## src/rtl/pi_req_queue.sv

```systemverilog
// Pi-to-68k request queue: staging registers, request FIFO and a bus-cycle issue FSM.
// Optional macro PI_REQ_LONG_SPLIT_EN enables splitting longword requests into two word cycles.
module pi_req_queue #(
  parameter int DEPTH = 4,
  parameter int AW    = 24
) (
  input  logic                     sys_clk,
  input  logic                     sys_rst_n,
  input  logic                     pi_wr_stb,
  input  logic [2:0]               pi_reg,
  input  logic [15:0]              pi_wdata,
  output logic                     bus_req_valid,
  input  logic                     bus_req_ready,
  output logic [AW-1:0]            bus_req_addr,
  output logic                     bus_req_read,
  output logic [1:0]               bus_req_size,
  output logic [2:0]               bus_req_fc,
  output logic [15:0]              bus_req_wdata,
  input  logic                     bus_done,
  input  logic [15:0]              bus_rdata,
  output logic [31:0]              rd_data,
  output logic                     rd_valid,
  output logic                     q_empty,
  output logic                     q_full,
  output logic [$clog2(DEPTH):0]   q_level,
  output logic                     busy,
  output logic                     overflow
);

  localparam int PW = $clog2(DEPTH);

  typedef struct packed {
    logic [2:0]    fc;
    logic          read;
    logic [1:0]    size;
    logic [AW-1:0] addr;
    logic [31:0]   data;
  } entry_t;

  typedef enum logic [1:0] {S_IDLE, S_ISSUE, S_WAIT} state_t;

  state_t        state_reg, state_next;
  logic [31:0]   stage_data_reg;
  logic [15:0]   stage_addr_reg;
  logic [PW:0]   wr_ptr_reg, rd_ptr_reg;
  entry_t        fifo_mem [DEPTH];
  entry_t        commit_entry, head;
  logic          commit, push, pop, head_long;
  logic          overflow_reg;

  logic [AW-1:0] w_addr_reg;
  logic [15:0]   w_wdata_reg, w_data_lo_reg;
  logic [2:0]    w_fc_reg;
  logic          w_read_reg, w_byte_reg, w_long_reg, w_phase_reg;
  logic [31:0]   rd_data_reg;
  logic          rd_valid_reg;
  logic          unused_wdata;

  assign unused_wdata = &{1'b0, pi_wdata[15:14]};

  assign commit = pi_wr_stb && (pi_reg == 3'd3);
  assign pop    = (state_reg == S_IDLE) && !q_empty;
  // A full FIFO can still accept a commit when the head leaves in the same cycle.
  assign push   = commit && (!q_full || pop);

  assign commit_entry.fc   = pi_wdata[13:11];
  assign commit_entry.read = pi_wdata[10];
  assign commit_entry.size = pi_wdata[9:8];
  assign commit_entry.addr = AW'({pi_wdata[7:0], stage_addr_reg});
  assign commit_entry.data = stage_data_reg;

  assign head = fifo_mem[rd_ptr_reg[PW-1:0]];

`ifdef PI_REQ_LONG_SPLIT_EN
  assign head_long = (head.size == 2'd2);
`else
  assign head_long = 1'b0;
`endif

  assign q_level = wr_ptr_reg - rd_ptr_reg;
  assign q_empty = (wr_ptr_reg == rd_ptr_reg);
  assign q_full  = (q_level == (PW+1)'(DEPTH));

  always_ff @(posedge sys_clk or negedge sys_rst_n) begin
    if (!sys_rst_n) begin
      stage_data_reg <= '0;
      stage_addr_reg <= '0;
      overflow_reg   <= 1'b0;
    end else if (pi_wr_stb) begin
      case (pi_reg)
        3'd0: stage_data_reg[15:0]  <= pi_wdata;
        3'd1: stage_data_reg[31:16] <= pi_wdata;
        3'd2: stage_addr_reg        <= pi_wdata;
        3'd3: if (!push) overflow_reg <= 1'b1;
        3'd5: overflow_reg <= 1'b0;
        default: ;
      endcase
    end
  end

  always_ff @(posedge sys_clk or negedge sys_rst_n) begin
    if (!sys_rst_n) begin
      wr_ptr_reg <= '0;
      rd_ptr_reg <= '0;
    end else begin
      if (push) wr_ptr_reg <= wr_ptr_reg + 1'b1;
      if (pop)  rd_ptr_reg <= rd_ptr_reg + 1'b1;
    end
  end

  always_ff @(posedge sys_clk) begin
    if (push) fifo_mem[wr_ptr_reg[PW-1:0]] <= commit_entry;
  end

  always_ff @(posedge sys_clk or negedge sys_rst_n) begin
    if (!sys_rst_n) state_reg <= S_IDLE;
    else            state_reg <= state_next;
  end

  always_comb begin
    state_next = state_reg;
    case (state_reg)
      S_IDLE:  if (!q_empty) state_next = S_ISSUE;
      S_ISSUE: if (bus_req_ready) state_next = S_WAIT;
      S_WAIT:  if (bus_done) state_next = (w_long_reg && !w_phase_reg) ? S_ISSUE : S_IDLE;
      default: state_next = S_IDLE;
    endcase
  end

  always_comb begin
    bus_req_valid = (state_reg == S_ISSUE);
    busy          = (state_reg != S_IDLE) || !q_empty;
  end

  always_ff @(posedge sys_clk or negedge sys_rst_n) begin
    if (!sys_rst_n) begin
      w_addr_reg    <= '0;
      w_wdata_reg   <= '0;
      w_data_lo_reg <= '0;
      w_fc_reg      <= '0;
      w_read_reg    <= 1'b0;
      w_byte_reg    <= 1'b0;
      w_long_reg    <= 1'b0;
      w_phase_reg   <= 1'b0;
      rd_data_reg   <= '0;
      rd_valid_reg  <= 1'b0;
    end else if (pop) begin
      // Longwords start with the high word at the even address.
      w_addr_reg    <= head_long ? {head.addr[AW-1:1], 1'b0} : head.addr;
      w_wdata_reg   <= head_long ? head.data[31:16] : head.data[15:0];
      w_data_lo_reg <= head.data[15:0];
      w_fc_reg      <= head.fc;
      w_read_reg    <= head.read;
      w_byte_reg    <= (head.size == 2'd0);
      w_long_reg    <= head_long;
      w_phase_reg   <= 1'b0;
      if (head.read) rd_valid_reg <= 1'b0;
    end else if (state_reg == S_WAIT && bus_done) begin
      if (w_long_reg && !w_phase_reg) begin
        w_phase_reg <= 1'b1;
        w_addr_reg  <= w_addr_reg + AW'(2);
        w_wdata_reg <= w_data_lo_reg;
        if (w_read_reg) rd_data_reg[31:16] <= bus_rdata;
      end else if (w_read_reg) begin
        rd_data_reg[15:0] <= bus_rdata;
        if (!w_long_reg) rd_data_reg[31:16] <= '0;
        rd_valid_reg <= 1'b1;
      end
    end
  end

  assign bus_req_addr  = w_addr_reg;
  assign bus_req_read  = w_read_reg;
  assign bus_req_size  = w_byte_reg ? 2'd0 : 2'd1;
  assign bus_req_fc    = w_fc_reg;
  assign bus_req_wdata = w_wdata_reg;
  assign rd_data       = rd_data_reg;
  assign rd_valid      = rd_valid_reg;
  assign overflow      = overflow_reg;

endmodule

```

## config.mk

```make
export PLATFORM = ihp-sg13g2
export DESIGN_NAME = pi_req_queue
export DESIGN_NICKNAME = d
export VERILOG_FILES = /design/src/rtl/pi_req_queue.sv
export SDC_FILE = /design/constraint.sdc
export NUM_CORES = 1
export LEC_CHECK = 0
export ABC_AREA = 1
export BUFFER_PORTS_ARGS = -buffer_cell sg13g2_buf_4
export CORE_MARGIN = 20
export CORE_UTILIZATION = 33
export DETAILED_ROUTE_END_ITERATION = 16
export PLACE_DENSITY = 0.59
export SLEW_MARGIN = 25
export SYNTH_ARGS = -nofsm -noshare
export SYNTH_HDL_FRONTEND = slang
export SYNTH_SLANG_ARGS = --single-unit
```

## constraint.sdc

```tcl
create_clock -name sys_clk -period 1.4 [get_ports sys_clk]
set_input_delay 0.14 -clock sys_clk [delete_from_list [all_inputs] [get_ports sys_clk]]
set_output_delay 0.14 -clock sys_clk [all_outputs]
set_load 0.1 [all_outputs]
```

==> impl_results.md, run 1 <==
* Outcome: finished clean
* Worst slack, placed at -0.0889 ns
* Final setup TNS at 0 ns
* First-pass GRT wire length at 83600 um
* Clock Tree Buf Depth at 3
* Total Power at 34.9 mW
* Antenna diode count at 0
* Core area at 74900 um^2
* Worst-Skew Late Latency at 0.31 ns
* Post-DP HPWL at 42600 um
* Worst EP arrival at 1.17 ns
* Layout cell share with drive strength beyond 1 at 27.8%
* R2r endpoint: fifo_mem[1][0]
* CP Buf/Inv Count at 2
* Syn avg cell area at 18.2 um^2
* Crit-path slowest cell: dfrbpq_2
* Number of global-route vias before repair at 11349
* Row cnt at 72
* Dpl cells at 1797
* P per Cell Area at 1100 nW/um^2
* Yosys warns at 1
* DR iter-0 viols at 519
* 1st-pass router iterations at 4
* CP endpoint kind: output port
* Max Cap Viol at 0
* Worst path depth at 6
* Total GRT Usage at 7.23%
* Reg2reg setup slack at 0.09 ns
* Worst-case reg-to-reg path depth at 10
* Fmax at 762 MHz
* Vias at 10927
* TritonCTS clock tree: built
* Slowest stage delay, CP at 0.21 ns
* Fin worst setup slack at 0.0879 ns
* Clock root buffer: buf_8
* Top delay family on crit path: XOR/XNOR gates
* XOR/XNOR share of the synthesized area at 0.522%
* Antenna Nets Post-Route at 0
* Die H at 316 um
* Yosys top cell area share at 56.1%
* Mux share of post-synthesis cell area at 1.16%
* Fin crit share at 93.7%
* Peak VDD IR at 0.0216 V
* Synth cell count leaders: 288 x nand2_1, 287 x dfrbpq_1, 186 x nand4_1
* Switch Pwr at 11.0 mW
* Switching Share at 31.5%
* Gr ovfl total at 0
* IO Count at 127
* Internal power at 23.9 mW
* Worst-path fanout max at 6
* RSZ-0062 raised after global routing: true
* Net count, final at 1920
* Worst hold path class: input pin to flip-flop
* Mapped Area at 25100 um^2
* Share of total power in sequential cells at 47.5%
* Largest area contributor in the netlist: dfrbpq_1
* Wirelength, routed at 55400 um
* Area grow syn2layout at 26.0%
* Die area at 99600 um^2
* Clock-pin slew of the registers on the worst-case setup and hold paths at 0.03 ns
* Worst setup SP type: flip-flop
* Die X at 316 um
* H-tree depth at 3
* Main synth FF type: dfrbpq_1
* Pins over their fanout limit at 0
* # Taps at 0
* Top area cells in the synthesized netlist: dfrbpq_1 56%, nand2_1 8.3%, nand4_1 8.1%
* Number of flip-flops under the largest register name at 184
* Synthesis-stage register bit count at 287
* Endpoints failing setup at 0
* CTS Buf Count at 45
* Worst path cell trace: xor2_1 -> buf_2 -> nor2_2 -> a21oi_2 -> xnor2_1 -> buf_8
* Slew HR at 90.6%
* Largest family of logic cells by synthesized area: simple AND/OR/NAND/NOR gates
* Initial core utilization at 33.5%
* Slew @ Worst Pin at 0.235 ns
* DRC Markers at 0
* Largest net degree at the start of global routing at 9
* Vias per cell at 5.80
* Min Tclk post-route at 1.31 ns
* Reg-to-reg critical path startpoint: wr_ptr_reg[1]
* Max-slew violations at 0
* Critical Path RT at 1.26 ns
* Clock Power Share at 20.3%
* Post-synthesis compound-gate area fraction at 7.00%
* Finished Core Util at 42.2%
* Post-synthesis cell type count at 24
* Port-buffer cells at 109
* Mapped Cells at 1378
* WL per Instance at 29.4 um
* Comb power frac at 32.1%
* Layout Skew at 0.0121 ns
* Antenna violations before repair at 0
* P_leak at 2900 nW
* CTS sink count at 287
* RePlAce Congestion at 0.483
* Simple-gate share of the synthesized area at 26.3%
* Fin cells at 1883
* Count leader, synth: nand2_1
* Sequential fraction of the synthesis area at 56.1%
* Final Hold Vio Count at 0
* Kind of critical path: flip-flop to output port
* Crit path launch: wr_ptr_reg[1]
* CP Capture Point: q_level[2]
==> worst min-delay path by stage <==
| stage | startpoint | endpoint | slack (ns) | cells after the start |
|---|---|---|---|---|
| final | pi_wdata[1] | fifo_mem[2][49] | 0.03 | 3 |
| after global routing | pi_wdata[9] | fifo_mem[0][57] | 0.003 | 3 |
| after CTS | pi_wdata[7] | fifo_mem[1][55] | 0.0006 | 3 |
| after detailed placement | fifo_mem[3][5] | fifo_mem[3][5] | 0.28 | 2 |
| after global placement | fifo_mem[0][15] | fifo_mem[0][15] | 0.28 | 2 |
| after floorplan | bus_done | state_reg[1] | 0.22 | 1 |
==> cells by family (layout without fill, tap and decap cells) <==
kind of cell / after synthesis / in the layout
flip-flops: 287 / 287
multiplexers: 16 / 16
XOR/XNOR: 9 / 9
other: 2 / 201
AND/OR/NAND/NOR: 715 / 715
AO/OA/AOI/OAI: 176 / 176
buffers and inverters: 173 / 479
==> power groups by stage <==
stage / Combinational (mW) / Sequential [mW] / Clock [mW]
final: 11.2 / 16.6 / 7.08
after global routing: 12.1 / 16.8 / 7.47
after CTS: 11.1 / 16.6 / 7.16
after detailed placement: 10.9 / 16.7 / 0
after global placement: 10.7 / 16.6 / 0
after floorplan: 6.49 / 18.0 / 0
==> area by class of cell <==
| class | count | area [um^2] |
|---|---|---|
| fill | 4541 | 43300 |
| sequential | 287 | 14100 |
| multi-input combinational | 916 | 9030 |
| timing repair buffer | 398 | 4810 |
| clock buffer | 49 | 2030 |
| tie | 201 | 1460 |
| inverter | 31 | 183 |
| clock inverter | 1 | 5.44 |
==> cells in the final DEF, fill, tap and decap left out <==
cell type      synthesis  final
buf_1                 80    145
and2_1                43     43
nand2_1              288    226
xnor2_1                4      4
buf_2                 10     56
inv_2                  0      1
nor3_1                 3      2
o21ai_1               87     87
inv_8                  0      1
tielo                  1     17
xor2_1                 5      5
nor2b_1                3      2
mux2_1                16     16
inv_1                 31     30
buf_16                16     41
nor2_2                 1      6
dlygate4sd3_1          0     27
dfrbpq_2               0      3
a21oi_2                0      1
nand3_1                8      8
nor3_2                 0      1
nor2_1                11      6
buf_4                 23    135
nand2_2              172    234
tiehi                  1    184
buf_8                 13     43
nor2b_2                0      1
dfrbpq_1             287    284
nand4_1              186    186
a22oi_1               88     88
==> what timing repair did <==
| action | in CTS | in global routing |
|---|---|---|
| hold endpoints to repair | 28 | 4 |
| setup buffers | 2 | 9 |
| setup endpoints to repair | 40 | 152 |
| hold buffers | 23 | 4 |
| resized for setup | 9 | 48 |
| pin swaps | 4 | 6 |
==> through the flow <==
step,hold WS [ns],cell area [um^2]
6_report,0.0295,31600
5_1_grt,0.00306,31600
4_1_cts,0.000620,31200
3_5_place_dp,0.279,28800
3_3_place_gp,0.276,28700
2_1_floorplan,0.221,27100
==> worst register-to-register path: cells and delay by family, from the launching register on <==
family	cells	stage delay, ns
xor+xnor	1	0.12
buf+inv	4	0.48
flops	1	0.20
simple gates	5	0.38
==> routing by layer <==
layer	share of wire (%)	vias up	track usage [%]	wire length, um
Metal1	-	5762	-	-
Metal2	55	4998	18.4	30700
Metal3	43	165	11.3	23600
Metal4	2.0	2	0.00429	1100
Metal5	0.0072	-	0	4
Power figures use the tool's default switching activity.
==> run 2: changes to the inputs <==
--- a/config.mk
+++ b/config.mk
@@ -5,12 +5,11 @@
 export SDC_FILE = /design/constraint.sdc
 export NUM_CORES = 1
 export LEC_CHECK = 0
-export ABC_AREA = 1
 export BUFFER_PORTS_ARGS = -buffer_cell sg13g2_buf_4
 export CORE_MARGIN = 20
 export CORE_UTILIZATION = 33
 export DETAILED_ROUTE_END_ITERATION = 16
-export PLACE_DENSITY = 0.59
+export PLACE_DENSITY = 0.6
 export SLEW_MARGIN = 25
 export SYNTH_ARGS = -nofsm -noshare
 export SYNTH_HDL_FRONTEND = slang
==> run 2 against run 1 <==
Non-clock buffer count shrank 177. Register-to-register slack better by 0.03 ns. Sequential share of layout area increased by 5.9 points. Hold slack improved by 0.0041 ns. Via count down 40%. Total power fell by 2.6%. Die area is 8.2% lower.
==> impl_results.md, run 2 <==
* Slowest stage delay, CP at 0.19 ns (was 0.21 ns)
* Clock root buffer: buf_8 (unchanged)
* Post-synthesis cell type count at 27 (was 24)
* Metal4 usage at 0% (was 0.00429%)
* Global routing usage on Metal2 at 13.1% (was 18.4%)
* Worst path cell trace: or2_1 -> nand4_1 -> buf_4 -> nand4_1 -> buf_8 -> buf_8 -> buf_8 -> mux2_1 (was xor2_1 -> buf_2 -> nor2_2 -> a21oi_2 -> xnor2_1 -> buf_8)
* Internal power at 25.3 mW (was 23.9 mW)
* First-pass GRT wire length at 59900 um (was 83600 um)
* Kind of critical path: flip-flop to flip-flop (was flip-flop to output port)
* Max Cap Viol at 0 (unchanged)
* RePlAce Congestion at 0.477 (was 0.483)
* Synthesis-stage register bit count at 287 (unchanged)
* Switch Pwr at 8.67 mW (was 11.0 mW)
* Min Tclk post-route at 1.29 ns (was 1.31 ns)
* GRT busiest layer: Metal2 (unchanged)
* Top area cells in the synthesized netlist: dfrbpq_1 62%, mux2_1 22%, mux4_1 7.6% (was dfrbpq_1 56%, nand2_1 8.3%, nand4_1 8.1%)
* P per Cell Area at 1220 nW/um^2 (was 1100 nW/um^2)
* Number of flip-flops under the largest register name at 184 (unchanged)
* Layout cell share with drive strength beyond 1 at 19.6% (was 27.8%)
* Switching Share at 25.5% (was 31.5%)
* P_leak at 2700 nW (was 2900 nW)
* Worst EP arrival at 1.47 ns (was 1.17 ns)
* Worst-Skew Late Latency at 0.30 ns (was 0.31 ns)
* Worst hold path class: input pin to flip-flop (unchanged)
* Synth cell count leaders: 287 x dfrbpq_1, 276 x mux2_1, 45 x mux4_1 (was 288 x nand2_1, 287 x dfrbpq_1, 186 x nand4_1)
* 1st-pass router iterations at 4 (unchanged)
* Area grow syn2layout at 22.9% (was 26.0%)
* Worst-path fanout max at 8 (was 6)
* Max-slew violations at 0 (unchanged)
* CTS sink count at 287 (unchanged)
* DR iter-0 viols at 196 (was 519)
* Sequential fraction of the synthesis area at 61.9% (was 56.1%)
* Fin crit share at 91.9% (was 93.7%)
* H-tree depth at 3 (unchanged)
* Port-buffer cells at 109 (unchanged)
* Largest area contributor in the netlist: dfrbpq_1 (unchanged)
* Slew @ Worst Pin at 0.367 ns (was 0.235 ns)
* Main synth FF type: dfrbpq_1 (unchanged)
* Worst setup SP type: flip-flop (unchanged)
* # Taps at 0 (unchanged)
* Worst slack, placed at -0.267 ns (was -0.0889 ns)
* Largest net degree at the start of global routing at 9 (unchanged)
* Syn avg cell area at 30.7 um^2 (was 18.2 um^2)
* Gr ovfl total at 0 (unchanged)
* Fin worst setup slack at 0.114 ns (was 0.0879 ns)
* Clock-pin slew of the registers on the worst-case setup and hold paths at 0.03 ns (about the same)
* Wirelength, routed at 40300 um (was 55400 um)
* CTS Buf Count at 45 (unchanged)
* Yosys warns at 1 (unchanged)
* Slew HR at 85.4% (was 90.6%)
* Vias per cell at 5.70 (was 5.80)
* Top cell by count, worst path: buf_8
* Endpoints failing setup at 0 (unchanged)
* Outcome: finished clean (unchanged)
* Peak VDD IR at 0.0184 V (was 0.0216 V)
* Mapped Cells at 739 (was 1378)
* Die area at 91400 um^2 (was 99600 um^2)
* Final Hold Vio Count at 0 (unchanged)
* Post-DP HPWL at 30700 um (was 42600 um)
* Yosys top cell area share at 61.9% (was 56.1%)
* Net count, final at 1181 (was 1920)
* Antenna violations before repair at 0 (unchanged)
* Vias at 6524 (was 10927)
* Fmax at 778 MHz (was 762 MHz)
* Most frequent cells in the layout: 283 x dfrbpq_1, 276 x mux2_1, 184 x tiehi (was 284 x dfrbpq_1, 234 x nand2_2, 226 x nand2_1)
* Total Power at 33.9 mW (was 34.9 mW)
* WL per Instance at 35.3 um (was 29.4 um)
* Mapped Area at 22700 um^2 (was 25100 um^2)
* Initial core utilization at 33.7% (was 33.5%)
* DRC Markers at 0 (unchanged)
* IO Count at 127 (unchanged)
* Antenna diode count at 0 (unchanged)
* Pins over their fanout limit at 0 (unchanged)
* Row cnt at 68 (was 72)
* Count leader, synth: dfrbpq_1 (was nand2_1)
* Metal3 Track Usage GR at 10.3% (was 11.3%)
* Crit-path slowest cell: dfrbpq_1 (was dfrbpq_2)
* Clock Tree Buf Depth at 3 (unchanged)
* TritonCTS clock tree: built (unchanged)
* Number of global-route vias before repair at 7578 (was 11349)
* Core area at 67400 um^2 (was 74900 um^2)
* Total GRT Usage at 5.81% (was 7.23%)
* Clock Power Share at 20.7% (was 20.3%)
* Commonest non-fill, non-tap cell in the layout: dfrbpq_1 (unchanged)
* Share of total power in sequential cells at 49.5% (was 47.5%)
* Die H at 302 um (was 316 um)
* Comb power frac at 29.8% (was 32.1%)
* Layout Skew at 0.00725 ns (was 0.0121 ns)
* Antenna Nets Post-Route at 0 (unchanged)
* CP endpoint kind: flip-flop (was output port)
* RSZ-0062 raised after global routing: false (was true)
* Critical Path RT at 1.58 ns (was 1.26 ns)
* Die X at 302 um (was 316 um)
-- run 2: changes by cell type after synthesis, moves of 42 or more --
cell / delta
nand4_1: -180
nand2_2: -172
a22oi_1: -88
mux2_1: +260
buf_1: -49
mux4_1: +45
o21ai_1: -82
nand2_1: -281
and2_1: -42
-- run 2: critical path, delay by kind of cell (launching register included) --
kind	cells	cell delay [ns]
buf+inv	4	0.44
flops	1	0.19
mux	1	0.13
simple gates	3	0.39
-- run 2: area by class of cell --
| type | count | area (um^2) |
|---|---|---|
| Clock buffer | 49 | 2030 |
| Multi-Input combinational cell | 379 | 7320 |
| Sequential cell | 287 | 14100 |
| Inverter | 6 | 34.5 |
| Tie cell | 201 | 1460 |
| Timing Repair Buffer | 221 | 3000 |
| Fill cell | 3817 | 39500 |
| Clock inverter | 1 | 5.44 |
-- run 2: cells by family after synthesis --
group,count (synthesis),synth area share (%)
muxes,321,29.6
buffers and inverters,71,5.80
and+or+nand+nor,40,1.57
xor gates and xnor gates,12,0.767
DFF,287,61.9
other,2,0.0639
AOI/OAI and AO/OA,6,0.240
-- run 2: timing repair --
action                                 CTS  global route
pin swaps                                5             4
endpoints found under the hold margin    4             2
gates resized for setup                  8            13
hold buffers                             5             2
setup endpoints to repair               43            78
setup buffers                            3             3
-- run 2: final timing paths --
| path | startpoint | endpoint | slack, ns | cells after the start |
|---|---|---|---|---|
| min | bus_rdata[2] | rd_data[2] | 0.03 | 2 |
| max reg2reg | state_reg[1] | fifo_mem[1][53] | 0.11 | 8 |
| min in group asynchronous | sys_rst_n | rd_data[2] | 0.21 | 2 |
| max | state_reg[1] | fifo_mem[1][53] | 0.11 | 8 |
| max in group asynchronous | sys_rst_n | rd_data[6] | 0.85 | 3 |
| min reg2reg | rd_ptr_reg[2] | rd_ptr_reg[2] | 0.30 | 1 |
-- run 2: layer usage --
metal   up-vias  wire, um
Metal5        -         0
Metal4        0       112
Metal3       20     19600
Metal2     2935     20600
Metal1     3569         -
-- run 2: power by group through the flow --
stage	clock network [mW]	logic, mW	registers (mW)
4_1_cts	7.10	10.2	16.9
2_1_floorplan	0	6.08	18.2
5_1_grt	7.39	10.7	17.1
3_3_place_gp	0	10.0	16.9
6_report	7.02	10.1	16.8
3_5_place_dp	0	10.1	16.9
-- run 2: stage by stage --
step	hold WS (ns)	area, um^2	cells	setup TNS (ns)	utilization, %
2_1_floorplan	0.221	24200	938	-0.0221	-
3_3_place_gp	0.305	25600	1081	-0.107	38.0
3_5_place_dp	0.309	25600	1082	-2.46	38.0
4_1_cts	0.000273	27800	1140	0	41.2
5_1_grt	0.00148	27900	1144	0	41.4
6_report	0.0337	27900	1144	0	41.4
==> run 3: changes to the inputs <==
--- a/config.mk
+++ b/config.mk
@@ -9,7 +9,8 @@
 export CORE_MARGIN = 20
 export CORE_UTILIZATION = 33
 export DETAILED_ROUTE_END_ITERATION = 16
-export PLACE_DENSITY = 0.6
+export PLACE_DENSITY = 0.62
+export REMOVE_ABC_BUFFERS = 1
 export SLEW_MARGIN = 25
 export SYNTH_ARGS = -nofsm -noshare
 export SYNTH_HDL_FRONTEND = slang
==> constraint.sdc (replaced) <==
create_clock -name sys_clk -period 1.1 [get_ports sys_clk]
set_input_delay 0.11 -clock sys_clk [delete_from_list [all_inputs] [get_ports sys_clk]]
set_output_delay 0.11 -clock sys_clk [all_outputs]
set_load 0.01 [all_outputs]
==> run 3 against run 2 <==
Clock-buffer cell count unchanged. Combinational power grew 11%. The run now ends with negative setup slack unresolved. Core utilization is 3.2 points higher.
==> impl_results.md, run 3 (synthesis results as in run 2) <==
* Outcome: complete, but fails checks (was finished clean)
* Failing checks: negative setup slack
* Worst EP arrival at 1.48 ns (was 1.47 ns)
* Clock Tree Buf Depth at 3 (unchanged)
* Dpl cells at 1104 (was 1082)
* Antenna diode count at 0 (unchanged)
* Vias at 6696 (was 6524)
* 1st-pass router iterations at 4 (unchanged)
* Pins over their fanout limit at 0 (unchanged)
* Worst-path fanout max at 6 (was 8)
* Most frequent cells in the layout: 284 x dfrbpq_1, 276 x mux2_1, 184 x tiehi (was 283 x dfrbpq_1, 276 x mux2_1, 184 x tiehi)
* Max-slew violations at 0 (unchanged)
* P per Cell Area at 1380 nW/um^2 (was 1220 nW/um^2)
* Row cnt at 68 (unchanged)
* Kind of critical path: flip-flop to flip-flop (unchanged)
* WL per Instance at 32.9 um (was 35.3 um)
* Total GRT Usage at 5.66% (was 5.81%)
* RSZ-0062 raised after global routing: true (was false)
* Commonest non-fill, non-tap cell in the layout: dfrbpq_1 (unchanged)
* Wirelength, routed at 39600 um (was 40300 um)
* Max Cap Viol at 0 (unchanged)
* Total Power at 41.4 mW (was 33.9 mW)
* Die H at 302 um (unchanged)
* Slew HR at 86.7% (was 85.4%)
* Net count, final at 1242 (was 1181)
* # Taps at 0 (unchanged)
* Antenna Nets Post-Route at 0 (unchanged)
* Fmax at 771 MHz (was 778 MHz)
* Number of global-route vias before repair at 7731 (was 7578)
* Post-DP HPWL at 28900 um (was 30700 um)
* Die area at 91400 um^2 (unchanged)
* Min Tclk post-route at 1.30 ns (was 1.29 ns)
* Fin cells at 1205 (was 1144)
* Fin crit share at 118% (was 91.9%)
* Layout cell share with drive strength beyond 1 at 21.8% (was 19.6%)
* Worst setup SP type: flip-flop (unchanged)
* Fillers at 3662 (was 3817)
* IO Count at 127 (unchanged)
* Largest net degree at the start of global routing at 9 (unchanged)
* CTS Buf Count at 45 (unchanged)
* Fin worst setup slack at -0.197 ns (was 0.114 ns)
* Final hold slack at 0.0266 ns (was 0.0337 ns)
* Initial core utilization at 33.7% (unchanged)
* Gr ovfl total at 0 (unchanged)
* Core area at 67400 um^2 (unchanged)
* RePlAce Congestion at 0.474 (was 0.477)
* TritonCTS clock tree: built (unchanged)
* Worst-Skew Late Latency at 0.31 ns (was 0.30 ns)
* Endpoints failing setup at 236 (was 0)
* Port-buffer cells at 109 (unchanged)
* Cell area after layout at 30100 um^2 (was 27900 um^2)
* DR iter-0 viols at 154 (was 196)
* Vias per cell at 5.56 (was 5.70)
* Peak VDD IR at 0.0278 V (was 0.0184 V)
* Number of flip-flops under the largest register name at 184 (unchanged)
* P_leak at 2620 nW (was 2700 nW)
* DRC Markers at 0 (unchanged)
* CTS sink count at 287 (unchanged)
* Layout Skew at 0.00799 ns (was 0.00725 ns)
* Clock-pin slew of the registers on the worst-case setup and hold paths at 0.03 ns (about the same)
* Die X at 302 um (unchanged)
* Final Hold Vio Count at 0 (unchanged)
* First-pass GRT wire length at 59300 um (was 59900 um)
* Clock root buffer: buf_8 (unchanged)
* Slew @ Worst Pin at 0.334 ns (was 0.367 ns)
* H-tree depth at 3 (unchanged)
* Cell area after placement at 26000 um^2 (was 25600 um^2)
* Area grow syn2layout at 32.4% (was 22.9%)
* Critical Path RT at 1.28 ns (was 1.58 ns)
* Antenna violations before repair at 0 (unchanged)
* Worst hold path class: input pin to flip-flop (unchanged)
* CP endpoint kind: flip-flop (unchanged)
## run 3: metal layers
| metal | wire length (um) | GRT usage, % | share of wire [%] |
|---|---|---|---|
| Metal2 | 21000 | 13.3 | 53 |
| Metal5 | 0 | 0 | 0 |
| Metal3 | 18500 | 9.67 | 47 |
| Metal4 | 176 | 0 | 0.44 |
## run 3: worst max-delay path, stage by stage (launching register included)
cell and delay, ns:
dfrbpq_2 0.19, xnor2_1 0.12, buf_1 0.11, nand4_1 0.12, buf_4 0.12, nand4_1 0.05, buf_4 0.12, buf_16 0.10
buf_16 0.08, mux2_1 0.16
## run 3: repair_timing
action                                  in CTS  in global routing
hold buffers                                25                  5
endpoints found under the hold margin       36                  8
pin swaps                                   11                 10
gates resized for setup                     68                 43
setup buffers                               21                 12
endpoints found under the setup margin     234                242
## run 3: stage by stage
step | setup TNS, ns | utilization [%] | setup slack, ns
6_report | -36.03 | 44.6 | -0.197
5_1_grt | -53.49 | 44.6 | -0.273
4_1_cts | -18.76 | 43.7 | -0.115
3_5_place_dp | -22.66 | 38.6 | -0.173
3_3_place_gp | -19.40 | 38.6 | -0.168
2_1_floorplan | -734.89 | - | -3.25
## run 3: where the power goes
part           switching, mW  internal [mW]  total [mW]
registers               1.51           19.8        21.4
logic                   3.59           7.57        11.2
clock network           3.02           5.87        8.89
## run 3: area by class of cell
type / count / area (um^2) / share of cell area (%)
sequential: 287 / 14100 / 46.8
multi-input combinational: 379 / 7320 / 24.4
timing repair buffer: 282 / 5130 / 17.1
clock buffer: 49 / 2030 / 6.74
tie: 201 / 1460 / 4.85
inverter: 6 / 47.2 / 0.157
clock inverter: 1 / 5.44 / 0.0181
## run 3: path summary, 6_finish.rpt
path / startpoint / to / slack [ns] / cells after the start
worst min-delay path: pi_wdata[9] / stage_data_reg[9] / 0.03 / 2
min in group asynchronous: sys_rst_n / bus_req_addr[16] / 0.04 / 1
max in group asynchronous: sys_rst_n / bus_req_wdata[13] / 0.67 / 3
worst max register to register: rd_ptr_reg[1] / fifo_mem[2][50] / -0.20 / 9
worst max-delay path: rd_ptr_reg[1] / fifo_mem[2][50] / -0.20 / 9
worst min register to register: fifo_mem[3][60] / fifo_mem[3][60] / 0.31 / 1
